**config.mk**
```make
export PLATFORM = asap7
export DESIGN_NAME = reaction_time_display
export DESIGN_NICKNAME = d
export VERILOG_FILES = /design/src/rtl/reaction_time_display.sv
export SDC_FILE = /design/constraint.sdc
export NUM_CORES = 1
export LEC_CHECK = 0
export BUFFER_PORTS_ARGS = -buffer_cell BUFx2_ASAP7_75t_R
export CORE_ASPECT_RATIO = 1.5
export CORE_MARGIN = 2
export CORE_UTILIZATION = 45
export CORNER = BC
export DETAILED_ROUTE_END_ITERATION = 8
export GPL_ROUTABILITY_DRIVEN = 0
export HOLD_SLACK_MARGIN = 8.0
export PLACE_DENSITY = 0.73
export SYNTH_ARGS = -nofsm -noshare
export SYNTH_HDL_FRONTEND = slang
export SYNTH_SLANG_ARGS = --single-unit
```
**constraint.sdc**
```tcl
# times in ps, capacitances in fF
create_clock -name clk -period 480 [get_ports clk]
set_input_delay 72 -clock clk [delete_from_list [all_inputs] [get_ports clk]]
set_output_delay 72 -clock clk [all_outputs]
set_load 3 [all_outputs]
```
**src/rtl/reaction_time_display.sv**
```systemverilog
// Converts a binary reaction time (ms) into four active-low 7-segment digits using
// an iterative double-dabble converter, and can also show the "dis" pattern.
module reaction_time_display #(
    parameter int BIN_W    = 14,
    parameter bit BLANK_LZ = 1'b1
) (
    input  logic             clk,
    input  logic             reset,
    input  logic             in_valid,
    output logic             in_ready,
    input  logic [BIN_W-1:0] in_value,
    input  logic             in_dq,
    output logic             done,
    output logic             ovf,
    output logic [6:0]       hex0,
    output logic [6:0]       hex1,
    output logic [6:0]       hex2,
    output logic [6:0]       hex3
);

    localparam int CNT_W = $clog2(BIN_W + 1);
    localparam logic [6:0] SEG_BLANK = 7'b1111111;

    typedef enum logic {IDLE, CONV} state_t;

    state_t           state;
    state_t           state_next;
    logic [BIN_W-1:0] shreg;
    logic [15:0]      bcd;
    logic [15:0]      bcd_adj;
    logic [15:0]      bcd_next;
    logic [CNT_W-1:0] cnt;
    logic             ovf_pending;
    logic             accept;
    logic             last_step;
    logic             over_max;
    logic             blank3;
    logic             blank2;
    logic             blank1;

    function automatic logic [6:0] seg7(input logic [3:0] d);
        case (d)
            4'd0:    seg7 = 7'b1000000;
            4'd1:    seg7 = 7'b1111001;
            4'd2:    seg7 = 7'b0100100;
            4'd3:    seg7 = 7'b0110000;
            4'd4:    seg7 = 7'b0011001;
            4'd5:    seg7 = 7'b0010010;
            4'd6:    seg7 = 7'b0000010;
            4'd7:    seg7 = 7'b1111000;
            4'd8:    seg7 = 7'b0000000;
            4'd9:    seg7 = 7'b0010000;
            default: seg7 = SEG_BLANK;
        endcase
    endfunction

    assign in_ready  = (state == IDLE);
    assign accept    = in_valid && in_ready;
    assign over_max  = 32'(in_value) > 32'd9999;
    assign last_step = (state == CONV) && (cnt == CNT_W'(BIN_W - 1));

    // One double-dabble step: correct every nibble >= 5, then shift in the next binary bit.
    always_comb begin
        bcd_adj = bcd;
        for (int i = 0; i < 4; i++) begin
            if (bcd[4*i +: 4] >= 4'd5) begin
                bcd_adj[4*i +: 4] = bcd[4*i +: 4] + 4'd3;
            end
        end
        bcd_next = (bcd_adj << 1) | {15'd0, shreg[BIN_W-1]};
    end

    assign blank3 = BLANK_LZ && (bcd_next[15:12] == 4'd0);
    assign blank2 = blank3 && (bcd_next[11:8] == 4'd0);
    assign blank1 = blank2 && (bcd_next[7:4] == 4'd0);

    always_ff @(posedge clk or posedge reset) begin
        if (reset) begin
            state <= IDLE;
        end else begin
            state <= state_next;
        end
    end

    always_comb begin
        state_next = state;
        case (state)
            IDLE:    if (accept && !in_dq) state_next = CONV;
            CONV:    if (last_step) state_next = IDLE;
            default: state_next = IDLE;
        endcase
    end

    // Datapath: the display registers only change on a "dis" request or a finished conversion.
    always_ff @(posedge clk or posedge reset) begin
        if (reset) begin
            shreg       <= '0;
            bcd         <= '0;
            cnt         <= '0;
            ovf_pending <= 1'b0;
            ovf         <= 1'b0;
            done        <= 1'b0;
            hex0        <= SEG_BLANK;
            hex1        <= SEG_BLANK;
            hex2        <= SEG_BLANK;
            hex3        <= SEG_BLANK;
        end else begin
            done <= 1'b0;
            case (state)
                IDLE: begin
                    if (accept && in_dq) begin
                        hex3 <= SEG_BLANK;
                        hex2 <= 7'b0100001;
                        hex1 <= 7'b1111011;
                        hex0 <= 7'b0010010;
                        ovf  <= 1'b0;
                        done <= 1'b1;
                    end else if (accept) begin
                        shreg       <= over_max ? BIN_W'(9999) : in_value;
                        bcd         <= '0;
                        cnt         <= '0;
                        ovf_pending <= over_max;
                    end
                end
                CONV: begin
                    shreg <= shreg << 1;
                    bcd   <= bcd_next;
                    cnt   <= cnt + 1'b1;
                    if (last_step) begin
                        hex0 <= seg7(bcd_next[3:0]);
                        hex1 <= blank1 ? SEG_BLANK : seg7(bcd_next[7:4]);
                        hex2 <= blank2 ? SEG_BLANK : seg7(bcd_next[11:8]);
                        hex3 <= blank3 ? SEG_BLANK : seg7(bcd_next[15:12]);
                        ovf  <= ovf_pending;
                        done <= 1'b1;
                    end
                end
                default: ;
            endcase
        end
    end

endmodule

```
**asap7_excerpts/config.mk**
```make
# From asap7/config.mk (excerpt)
# A value set with ?= is a default, which the design's own settings replace.
export DONT_USE_CELLS          = *x1p*_ASAP7* *xp*_ASAP7*
export DONT_USE_CELLS          += SDF* ICG*
export IO_PLACER_H             ?= M4
export IO_PLACER_V             ?= M5
export MIN_ROUTING_LAYER       ?= M2
export MIN_CLK_ROUTING_LAYER   ?= M4
export MAX_ROUTING_LAYER       ?= M7
```
**asap7_excerpts/tech.lef**
```lef
# From asap7/lef/asap7_tech_1x_201209.lef (excerpt)
LAYER M2
  TYPE ROUTING ;
  DIRECTION HORIZONTAL ;
  WIDTH 0.018 ;
  PITCH 0.045 0.036 ;
END M2
LAYER M3
  TYPE ROUTING ;
  DIRECTION VERTICAL ;
  PITCH 0.036 ;
  WIDTH 0.018 ;
END M3
LAYER M4
  TYPE ROUTING ;
  DIRECTION HORIZONTAL ;
  PITCH 0.048 ;
  WIDTH 0.024 ;
END M4
LAYER M5
  TYPE ROUTING ;
  DIRECTION VERTICAL ;
  PITCH 0.048 ;
  WIDTH 0.024 ;
END M5
LAYER M6
  TYPE ROUTING ;
  DIRECTION HORIZONTAL ;
  PITCH 0.064 ;
  WIDTH 0.032 ;
END M6
LAYER M7
  TYPE ROUTING ;
  DIRECTION VERTICAL ;
  PITCH 0.064 ;
  WIDTH 0.032 ;
  TYPE ROUTING ;
  DIRECTION VERTICAL ;
END M7
# From asap7/lef/asap7sc7p5t_28_R_1x_220121a.lef (excerpt)
SITE asap7sc7p5t
  CLASS CORE ;
  SIZE 0.054 BY 0.270 ;
END asap7sc7p5t
```
**asap7_excerpts/setRC.tcl**
```tcl
# From asap7/setRC.tcl (excerpt)
# Resistance in kohm and capacitance in fF, per um of wire. Final timing uses extracted values instead.
set_layer_rc -layer M2 -resistance 4.62311E-02 -capacitance 1.84542E-01
set_layer_rc -layer M3 -resistance 3.63251E-02 -capacitance 1.53955E-01
set_layer_rc -layer M4 -resistance 2.03083E-02 -capacitance 1.89434E-01
set_layer_rc -layer M5 -resistance 1.93005E-02 -capacitance 1.71593E-01
set_layer_rc -layer M6 -resistance 1.18619E-02 -capacitance 1.76146E-01
set_layer_rc -layer M7 -resistance 1.25311E-02 -capacitance 1.47030E-01
set_wire_rc -signal -resistance 3.23151E-02 -capacitance 1.73323E-01
set_wire_rc -clock -resistance 5.13971E-02 -capacitance 1.44549E-01
```
**asap7_excerpts/cells.lib**
```liberty
/* Excerpt of the cell library that the flow read, with its values unchanged. It holds, for a
   selection of cell families, the type with the most instances after synthesis. Some cells of the
   worst setup path after layout are included. Some of that path's arcs have their delay table, with
   only the index points near the path's slews and loads. Units and nominal conditions, the same in
   each file, are given once. Everything else is left out. */
/* asap7/lib/NLDM/asap7sc7p5t_AO_RVT_FF_nldm_211120.lib.gz */
library (asap7sc7p5t_AO_RVT_FF_nldm_211120) {
  delay_model : table_lookup;
  capacitive_load_unit (1,ff);
  leakage_power_unit : "1pW";
  time_unit : "1ps";
  voltage_unit : "1V";
  nom_temperature : 0;
  nom_voltage : 0.77;
  operating_conditions (PVT_0P77V_0C) {
    process : 1;
    temperature : 0;
    voltage : 0.77;
  }
  lu_table_template (delay_template_7x7_x1) {
    variable_1 : input_net_transition;
    variable_2 : total_output_net_capacitance;
  }
  cell (AO21x1_ASAP7_75t_R) {
    area : 0.08748;
    leakage_power () {
      value : 82.0151;
    }
    pin (Y) {
      direction : output;
      function : "(A1 * A2) + (B)";
      max_capacitance : 46.08;
      timing () {
        related_pin : "A2";
        timing_sense : positive_unate;
        timing_type : combinational;
        cell_rise (delay_template_7x7_x1) {
          index_1 ("5, 10");
          index_2 ("0.72, 1.44");
          values ( \
            "12.3905, 14.6609", \
            "13.773, 16.0403" \
          );
        }
      }
    }
    pin (A1) {
      direction : input;
      capacitance : 0.620008;
    }
    pin (A2) {
      direction : input;
      capacitance : 0.634173;
    }
    pin (B) {
      direction : input;
      capacitance : 0.634463;
    }
  }
}
/* asap7/lib/NLDM/asap7sc7p5t_INVBUF_RVT_FF_nldm_220122.lib.gz */
library (asap7sc7p5t_INVBUF_RVT_FF_nldm_211120) {
  lu_table_template (delay_template_7x7_x1) {
    variable_1 : input_net_transition;
    variable_2 : total_output_net_capacitance;
  }
  cell (BUFx3_ASAP7_75t_R) {
    area : 0.08748;
    pin (Y) {
      direction : output;
      function : "A";
      max_capacitance : 92.16;
      timing () {
        related_pin : "A";
        timing_sense : positive_unate;
        timing_type : combinational;
        cell_fall (delay_template_7x7_x1) {
          index_1 ("5, 10, 20");
          index_2 ("11.52, 23.04, 46.08");
          values ( \
            "21.2998, 30.376, 48.2728", \
            "22.91, 31.9999, 49.9048", \
            "26.0084, 35.091, 52.977" \
          );
        }
      }
    }
    pin (A) {
      direction : input;
      capacitance : 0.693513;
    }
  }
  cell (INVx1_ASAP7_75t_R) {
    area : 0.04374;
    leakage_power () {
      value : 32.6162;
    }
    pin (Y) {
      direction : output;
      function : "!A";
      max_capacitance : 46.08;
    }
    pin (A) {
      direction : input;
      capacitance : 0.683716;
    }
  }
  cell (INVx2_ASAP7_75t_R) {
    area : 0.05832;
    pin (Y) {
      direction : output;
      function : "!A";
      max_capacitance : 92.16;
      timing () {
        related_pin : "A";
        timing_sense : negative_unate;
        timing_type : combinational;
        cell_rise (delay_template_7x7_x1) {
          index_1 ("40, 80");
          index_2 ("5.76, 11.52, 23.04, 46.08, 92.16");
          values ( \
            "21.1601, 30.3434, 45.7047, 75.9444, 136.188", \
            "28.4331, 40.8575, 59.4439, 89.9515, 150.031" \
          );
        }
      }
    }
    pin (A) {
      direction : input;
      capacitance : 1.32045;
    }
  }
}
/* asap7/lib/NLDM/asap7sc7p5t_SIMPLE_RVT_FF_nldm_211120.lib.gz */
library (asap7sc7p5t_SIMPLE_RVT_FF_nldm_250407) {
  lu_table_template (delay_template_7x7) {
    variable_1 : input_net_transition;
    variable_2 : total_output_net_capacitance;
  }
  cell (AND3x1_ASAP7_75t_R) {
    area : 0.08748;
    pin (Y) {
      direction : output;
      function : "(A * B * C)";
      max_capacitance : 46.08;
      timing () {
        related_pin : "A";
        timing_sense : positive_unate;
        timing_type : combinational;
        cell_rise (delay_template_7x7) {
          index_1 ("40, 80");
          index_2 ("0.72, 1.44, 2.88");
          values ( \
            "23.2598, 25.891, 30.4629", \
            "28.0943, 30.7526, 35.2763" \
          );
        }
      }
    }
    pin (A) {
      direction : input;
      capacitance : 0.653322;
    }
    pin (B) {
      direction : input;
      capacitance : 0.612447;
    }
    pin (C) {
      direction : input;
      capacitance : 0.645417;
    }
  }
  cell (NAND2x1_ASAP7_75t_R) {
    area : 0.08748;
    cell_leakage_power : 73.0228;
    leakage_power () {
      value : 73.0228;
    }
    pin (Y) {
      direction : output;
      function : "(!A) + (!B)";
      max_capacitance : 46.08;
    }
    pin (A) {
      direction : input;
      capacitance : 1.07898;
    }
    pin (B) {
      direction : input;
      capacitance : 1.08055;
    }
  }
  cell (NOR2x2_ASAP7_75t_R) {
    area : 0.1458;
    pin (Y) {
      direction : output;
      function : "(!A * !B)";
      max_capacitance : 92.16;
      timing () {
        related_pin : "A";
        timing_sense : negative_unate;
        timing_type : combinational;
        cell_fall (delay_template_7x7) {
          index_1 ("40, 80");
          index_2 ("11.52, 23.04, 46.08");
          values ( \
            "29.9906, 43.7167, 70.5953", \
            "39.1611, 55.9979, 83.5882" \
          );
        }
      }
    }
    pin (A) {
      direction : input;
      capacitance : 2.10831;
    }
    pin (B) {
      direction : input;
      capacitance : 2.22658;
    }
  }
  cell (OR3x1_ASAP7_75t_R) {
    area : 0.08748;
    cell_leakage_power : 72.8067;
    leakage_power () {
      value : 72.8067;
    }
    pin (Y) {
      direction : output;
      function : "(A) + (B) + (C)";
      max_capacitance : 46.08;
    }
    pin (A) {
      direction : input;
      capacitance : 0.653695;
    }
    pin (B) {
      direction : input;
      capacitance : 0.613187;
    }
    pin (C) {
      direction : input;
      capacitance : 0.646268;
    }
  }
}
/* asap7/lib/NLDM/asap7sc7p5t_SEQ_RVT_FF_nldm_220123.lib */
library (asap7sc7p5t_SEQ_RVT_FF_nldm_220123) {
  lu_table_template (delay_template_7x7) {
    variable_1 : input_net_transition;
    variable_2 : total_output_net_capacitance;
  }
  cell (DFFASRHQNx1_ASAP7_75t_R) {
    area : 0.37908;
    leakage_power () {
      value : 190.671;
    }
    pin (QN) {
      direction : output;
      function : "IQN";
      max_capacitance : 46.08;
      timing () {
        related_pin : "CLK";
        timing_sense : non_unate;
        timing_type : rising_edge;
        cell_fall (delay_template_7x7) {
          index_1 ("5, 10, 20, 40");
          index_2 ("0.72, 1.44");
          values ( \
            "36.5224, 40.4407", \
            "38.0546, 41.9779", \
            "40.8568, 44.7739", \
            "45.0069, 48.9207" \
          );
        }
      }
    }
    pin (CLK) {
      direction : input;
      capacitance : 0.503152;
    }
    pin (D) {
      direction : input;
      capacitance : 0.623429;
    }
    pin (RESETN) {
      direction : input;
      capacitance : 0.802909;
    }
    pin (SETN) {
      direction : input;
      capacitance : 1.16446;
    }
    ff (IQN,IQNN) {
      clear : "!SETN";
      clocked_on : "CLK";
      next_state : "!D";
      preset : "!RESETN";
    }
  }
}
```
== Word-level counts from Yosys, hierarchy flattened ==
Memories as Yosys holds them, arrays and structs flattened.
Index checks and enable logic that the tools add are counted.
W data, S select, Z words.

* Reductions and logical operators: 13
* $add $sub $neg: 5
* Order comparisons: 5
* Muxes and demuxes: 38
* Equal/unequal tests: 5
* Bitwise logic cells: 3

{| class="wikitable"
|+ Operator list
! kind !! count
|-
| $mux W7 || 11
|-
| $pmux W7 S2 || 4
|-
| $mux W14 || 3
|-
| $mux W16 || 2
|-
| $pmux W16 S2 || 1
|-
| $pmux W14 S2 || 1
|-
| $mux W4 || 5
|-
| $ge A4 B3 Y1 const B || 4
|-
| $or A16 B1 Y16 || 1
|-
| $gt A14 B14 Y1 const B || 1
|-
| $add A4 B2 Y4 const B || 3
|-
| $logic_not A4 Y1 || 3
|-
| $pmux W4 S2 || 1
|-
| $logic_and A1 B1 Y1 || 6
|-
| $mux W1 || 6
|-
| $ne A2 B1 Y1 const B || 3
|-
| $pmux W1 S2 || 3
|-
| $add A4 B1 Y4 const B || 1
|-
| $eq A4 B4 Y1 const B || 1
|-
| $reduce_and A2 Y1 || 2
|-
| $add A3 B2 Y3 const B || 1
|-
| $mux W3 || 1
|-
| $reduce_and A3 Y1 || 1
|-
| $ne A2 B2 Y1 const B || 1
|-
| 2 further kinds || 3
|}

* Register bits: 66
* Memory bits (read-only): 448
* Output and inout bits: 31
* Memories: 4

{| class="wikitable"
|+ Memory list
! name !! words !! width !! read ports !! clocked after Yosys merged registers in !! write ports !! RTL line !! text
|-
| (no name shown) || 16 || 7 || 1 || 0 || 0 || 42 || <nowiki>case (d)</nowiki>
|-
| (no name shown) || 16 || 7 || 1 || 0 || 0 || 42 ||
|-
| (no name shown) || 16 || 7 || 1 || 0 || 0 || 42 ||
|-
| (no name shown) || 16 || 7 || 1 || 0 || 0 || 42 ||
|}

== Logic depth before layout (Yosys ltp) ==
* Depth in word-level cells: 9
* Mapped depth: 8
* Depth with buffers taken out: 6

== Least setup slack after synthesis ==
No wires, ideal clock.

* Path kind: register to register
* Start point: reg state
* End point: reg hex3[4]
* Stages on the path, launching flop included: 9
* Data required time: 465.4 ps
* Arrival: 205.0 ps
* Path slack: 260.4 ps
* Setup time: 14.6 ps
* Buffers on the path: 3
* Cell sequence: DFFASRHQNx1 > BUFx3 > INVx2 > BUFx3 > AND5x2 > NOR2x2 > BUFx4f > AO32x1 > INVx2

* Word-level cells in the longest chain between the ends: 5
* Elaborated cells between the ends (all ways): 8
* Classes of those cells: 2 x eq/ne; 1 x mux; 1 x bitwise; 4 x reduce/logical

{| class="wikitable"
|+ Ends and longest elaborated chain
! element !! RTL line !! text
|-
| start, declared || 26 || <nowiki>state_t state;</nowiki>
|-
| start signal, assigned || 81 || <nowiki>state <= state_next;</nowiki>
|-
| $not A1 Y1 (no line) || - ||
|-
| $logic_and A1 B1 Y1 || 58 || <nowiki>assign accept = in_valid && in_ready;</nowiki>
|-
| $logic_and A1 B1 Y1 || 111 || <nowiki>if (accept && in_dq) begin</nowiki>
|-
| $ne A2 B1 Y1 (no line) || - ||
|-
| $reduce_and A2 Y1 (no line) || - ||
|-
| end signal, assigned || 133 || <nowiki>hex3 <= blank3 ? SEG_BLANK : seg7(bcd_next[15:12]);</nowiki>
|-
| end, declared || 18 || <nowiki>output logic [6:0] hex3</nowiki>
|}

Several ways; a longest one is shown, not always the timed one.
A chain may end at the register's enable or synchronous reset.

== Final worst setup path ==
* Start point: reg state
* End point: reg hex3[3]

The elaborated chain is that of the path after synthesis.

== Cells and area after synthesis, for the excerpt's cell types ==
{| class="wikitable"
|+ Cells by type
! library cell !! count !! area of all instances (um2)
|-
| INVx1 || 75 || 3.280
|-
| DFFASRHQNx1 || 66 || 25.019
|-
| AO21x1 || 47 || 4.112
|-
| OR3x1 || 35 || 3.062
|-
| NAND2x1 || 28 || 2.449
|-
| AND3x1 || 19 || 1.662
|-
| BUFx3 || 6 || 0.525
|-
| INVx2 || 3 || 0.175
|-
| NOR2x2 || 1 || 0.146
|-
| types not in the excerpt (27) || 216 || 24.582
|-
| all cells || 496 || 65.012
|}

== Slew, load and delay along the final worst setup path ==
With extracted wires. A load is pins plus wire; the timer also models wire resistance, so a delay can differ from the table's value at that load.

* Path kind: register to register
* Clock arrival at the launching flip-flop: 46.9 ps

{| class="wikitable"
|+ Arc by arc
! library cell !! timing arc !! transitions !! input wire delay (ps) !! input transition (ps) !! load (fF) !! arc delay (ps)
|-
| DFFASRHQNx1 || CLK to QN || rise to fall || 0.0 || 18.5 || 0.70 || 40.3
|-
| BUFx3 || A to Y || fall to fall || 0.0 || 14.0 || 27.47 || 31.6
|-
| INVx2 || A to Y || fall to rise || 1.3 || 54.9 || 23.99 || 48.3
|-
| AND5x2 || D to Y || rise to rise || 5.8 || 86.6 || 18.38 || 62.0
|-
| NOR2x2 || A to Y || rise to fall || 2.1 || 66.4 || 16.45 || 41.3
|-
| INVx2 || A to Y || fall to rise || 4.5 || 60.9 || 13.44 || 37.5
|-
| AND3x1 || A to Y || rise to rise || 0.7 || 54.6 || 0.74 || 25.1
|-
| AO21x1 || A2 to Y || rise to rise || 0.1 || 10.0 || 0.74 || 13.8
|}

* Arrival: 361.2 ps
* Data required time: 514.3 ps
* Path slack: 153.2 ps

==> load_flow_metrics.sql <==
INSERT INTO impl_metrics (metric_group, metric, value, unit) VALUES
('outcome', 'run_status', 'finished, final reports clean', ''),
('floorplanning', 'die_width', '13.8', 'um'),
('power_and_ir_drop', 'power_switching', '0.681', 'mW'),
('cts', 'clock_pin_transition_on_the_worst_setup_and_hold_timing_paths', '18', 'ps'),
('timing', 'report.final.hold_viol_count', '0', ''),
('layout', 'fraction_of_layout_cells_with_a_size_suffix_above_1', '27.9', '%'),
('timing', 'timing.final.crit_share', '68.1', '%'),
('power_and_ir_drop', 'pwr-share-seq', '30.2', '%'),
('placement', 'post-dp-hpwl', '976', 'um'),
('layout', 'multi_input_area', '33.9', 'sq um'),
('yosys', 'synth-async-reset-ratio', '100', '%'),
('placement', 'placed_cell_area', '72.0', 'sq um'),
('layout', 'fin_area', '74.1', 'sq um'),
('timing', 'max_freq', '3060', 'MHz'),
('timing', 'time_the_worst_path_needs_with_i_o_delays_and_setup', '327', 'ps'),
('layout', 'n_antenna_cell', '0', ''),
('global_route', 'grt_pass1_wl', '2140', 'um'),
('power_and_ir_drop', 'p_clk_share', '10.0', '%'),
('drt', 'drt_pre_antenna_iters', '4', ''),
('cts', 'clk-insertion-delay-late', '47', 'ps'),
('critical_path', 'crit_path_end_kind', 'flip-flop', ''),
('timing', 'timing_worst_slew_pin_value', '196', 'ps'),
('cts', 'cts-buffers-inserted', '9', ''),
('power_and_ir_drop', 'p_comb_share', '59.8', '%'),
('global_route', 'grt_max_degree', '46', ''),
('power_and_ir_drop', 'internal_power', '0.867', 'mW'),
('yosys', 'synthesis.area_per_instance', '0.131', 'sq um'),
('power_and_ir_drop', 'leakagePower', '36.4', 'nW'),
('layout', 'area.growth.synth_to_final', '14.0', '%'),
('cts', 'cts.sinks', '66', ''),
('yosys', 'ys.flop_type', 'DFFASRHQNx1_ASAP7_75t_R', ''),
('placement', 'quantity_of_i_o_buffers_inserted_on_ports', '48', ''),
('floorplanning', 'start_util', '46.7', '%'),
('floorplanning', 'coreArea', '139', 'sq um'),
('drt', 'vias', '4764', ''),
('layout', 'register_area', '25.0', 'sq um'),
('layout', 'fillerInstances', '784', ''),
('timing', 'finalMaxSlewViolations', '0', ''),
('cts', 'ctsHoldBuffers', '0', ''),
('critical_path', 'worst-endpoint-arrival', '361', 'ps'),
('run', 'cap_violations', '0', ''),
('timing', 'totalNegativeSetupSlack', '0', 'ps'),
('drt', 'antenna_left', '0', ''),
('cts', 'cts_max_level', '3', ''),
('yosys', 'synth.yosys.seq_area_share', '38.5', '%'),
('timing', 'rsz0062_at_grt', 'no', ''),
('global_route', 'grt.overflow.total', '0', ''),
('power_and_ir_drop', 'p_sw_share', '44.0', '%'),
('global_route', 'grt_use_total', '6.21', '%'),
('drt', 'vias_per_cell', '6.80', ''),
('critical_path', 'startpoint_class_of_the_critical_path', 'flip-flop', ''),
('drt', 'drc', '0', ''),
('floorplanning', 'floorplan.die_area', '259', 'sq um'),
('drt', 'drt_iter0_markers', '195', ''),
('floorplanning', 'die_h', '18.7', 'um'),
('drt', 'detail_route.wl_per_cell', '1.89', 'um'),
('floorplanning', 'pin_count', '49', ''),
('cts', 'clk_root_buffer_cell', 'BUFx4_ASAP7_75t_R', ''),
('power_and_ir_drop', 'peakVddDrop', '4.47', 'mV'),
('timing', 'maxSlewHeadroom', '38.7', '%'),
('global_route', 'grt_pass1_vias', '4350', ''),
('timing', 'worst_clock_skew', '2.95', 'ps'),
('yosys', 'count_of_yosys_warnings_during_synthesis', '1', ''),
('power_and_ir_drop', 'cellPowerDensity', '20900', 'mW/mm^2'),
('yosys', 'netlist-cell-type-count', '36', ''),
('critical_path', 'worst_ep_required_time', '514', 'ps'),
('yosys', 'count_of_mapped_cells_out_of_synthesis', '496', ''),
('layout', 'postLayoutCoreUtil', '53.3', '%'),
('cts', 'cts_setup_buffers', '0', ''),
('drt', 'routed_wl', '1330', 'um'),
('cts', 'cts_tree', 'built', ''),
('critical_path', 'path_max_fanout', '29', ''),
('yosys', 'synth-seq-cells', '66', ''),
('floorplanning', 'site_row_count', '53', ''),
('layout', 'final_nets', '608', ''),
('worst_hold_path', 'hold_class', 'reg2reg', ''),
('cts', 'max-clock-path-buffers', '2', ''),
('yosys', 'synth.cell_area', '65.0', 'sq um'),
('cts', 'ctsResizeCount', '0', ''),
('critical_path', 'timing.setup.critical_path_class', 'reg2reg', ''),
('worst_hold_path', 'min_delay_path_depth', '1', ''),
('timing', 'setup_viol', '0', ''),
('critical_path', 'reg2regPathDepth', '7', '');
-- worst paths after layout --
| path | startpoint | end | slack, ps |
|---|---|---|---|
| max in group asynchronous | reset | hex0[5] | 337 |
| min reg2reg | shreg[11] | shreg[12] | 37 |
| max reg2reg | state | hex3[3] | 153 |
| min | shreg[11] | shreg[12] | 37 |
| max | state | hex3[3] | 153 |
| min in group asynchronous | reset | bcd[14] | 58 |
-- registers in the layout, summed over array words and instances, names as in the netlist --
name / count
cnt: 4
hex0: 7
shreg: 14
ovf_pending: 1
done: 1
ovf: 1
state: 1
hex3: 7
hex2: 7
bcd: 16
hex1: 7
-- routing by layer --
layer  GRT usage [%]  vias up  wire [um]
M1                 -     1831          -
M3              13.7      243        717
M5              2.02        0         44
M7                 0        -          0
M2              12.4     2642        464
M4              1.90       48         99
M6                 0        0          0
-- cells by family (layout without fill, tap and decap cells) --
family / after synthesis / in the layout / synth area share (%)
compound gates: 160 / 160 / 28.2
xor+xnor: 15 / 15 / 3.70
buf+inv: 110 / 144 / 9.35
flops: 66 / 66 / 38.5
other cells: 1 / 66 / 0.0673
simple gates: 144 / 144 / 20.2
-- synth_stat cells (6+ instances only) --
cell,n,area (sq um)
AND2x2_ASAP7_75t_R,22,1.92
AND3x1_ASAP7_75t_R,19,1.66
AND4x1_ASAP7_75t_R,7,0.714
AO21x1_ASAP7_75t_R,47,4.11
AO22x1_ASAP7_75t_R,8,1.05
AO32x1_ASAP7_75t_R,7,0.816
AOI21x1_ASAP7_75t_R,12,1.40
AOI22x1_ASAP7_75t_R,9,1.31
BUFx2_ASAP7_75t_R,22,1.60
BUFx3_ASAP7_75t_R,6,0.525
DFFASRHQNx1_ASAP7_75t_R,66,25.0
INVx1_ASAP7_75t_R,75,3.28
NAND2x1_ASAP7_75t_R,28,2.45
NOR2x1_ASAP7_75t_R,19,1.66
OA211x2_ASAP7_75t_R,19,2.22
OA21x2_ASAP7_75t_R,17,1.74
OA22x2_ASAP7_75t_R,6,0.875
OAI21x1_ASAP7_75t_R,17,1.98
OAI22x1_ASAP7_75t_R,6,0.875
OR2x2_ASAP7_75t_R,8,0.700
OR3x1_ASAP7_75t_R,35,3.06
XNOR2x2_ASAP7_75t_R,14,2.25
-- cell type report --
cell class,count,area share (%)
Tap cell,106,4.17
Sequential cell,66,33.7
Inverter,78,4.68
Timing Repair Buffer,50,4.96
Clock buffer,10,1.55
Clock inverter,6,1.32
Multi-Input combinational cell,319,45.7
Tie cell,66,3.89
-- placed cells by master (no fill, tap or decap), drive strengths merged, types with 7 or more instances in the layout --
cell / instances
OA211: 19
NAND2: 28
TIEHI: 66
OR2: 8
AO22: 8
AND2: 22
OAI21: 17
DFFASRHQN: 66
AO32: 7
AO21: 47
AND4: 7
BUF: 60
AOI21: 12
XNOR2: 14
INV: 82
AOI22: 9
NOR2: 20
OA21: 17
AND3: 19
OR3: 35
-- stage by stage --
stage	hold WS, ps	std cells	worst slack (ps)	total power, mW
after floorplan	36.6	561	203	1.30
after global placement	37.7	685	162	1.39
after detailed placement	37.6	685	158	1.40
after CTS	37.1	701	155	1.55
after global routing	37.0	701	139	1.61
final	36.8	701	153	1.55
-- power groups by stage --
stage          sequential, mW  combinational [mW]  clock, mW
2_1_floorplan           0.392               0.905          0
3_3_place_gp            0.470               0.916          0
3_5_place_dp            0.472               0.925          0
4_1_cts                 0.467               0.927      0.157
5_1_grt                 0.476               0.967      0.164
6_report                0.467               0.926      0.156
-- critical path, cell delays in order (launching register included) --
cell	delay, ps
DFFASRHQNx1_ASAP7_75t_R	40
BUFx3_ASAP7_75t_R	32
INVx2_ASAP7_75t_R	48
AND5x2_ASAP7_75t_R	62
NOR2x2_ASAP7_75t_R	41
INVx2_ASAP7_75t_R	37
AND3x1_ASAP7_75t_R	25
AO21x1_ASAP7_75t_R	14
No activity file was read; power rests on OpenSTA's default activity.
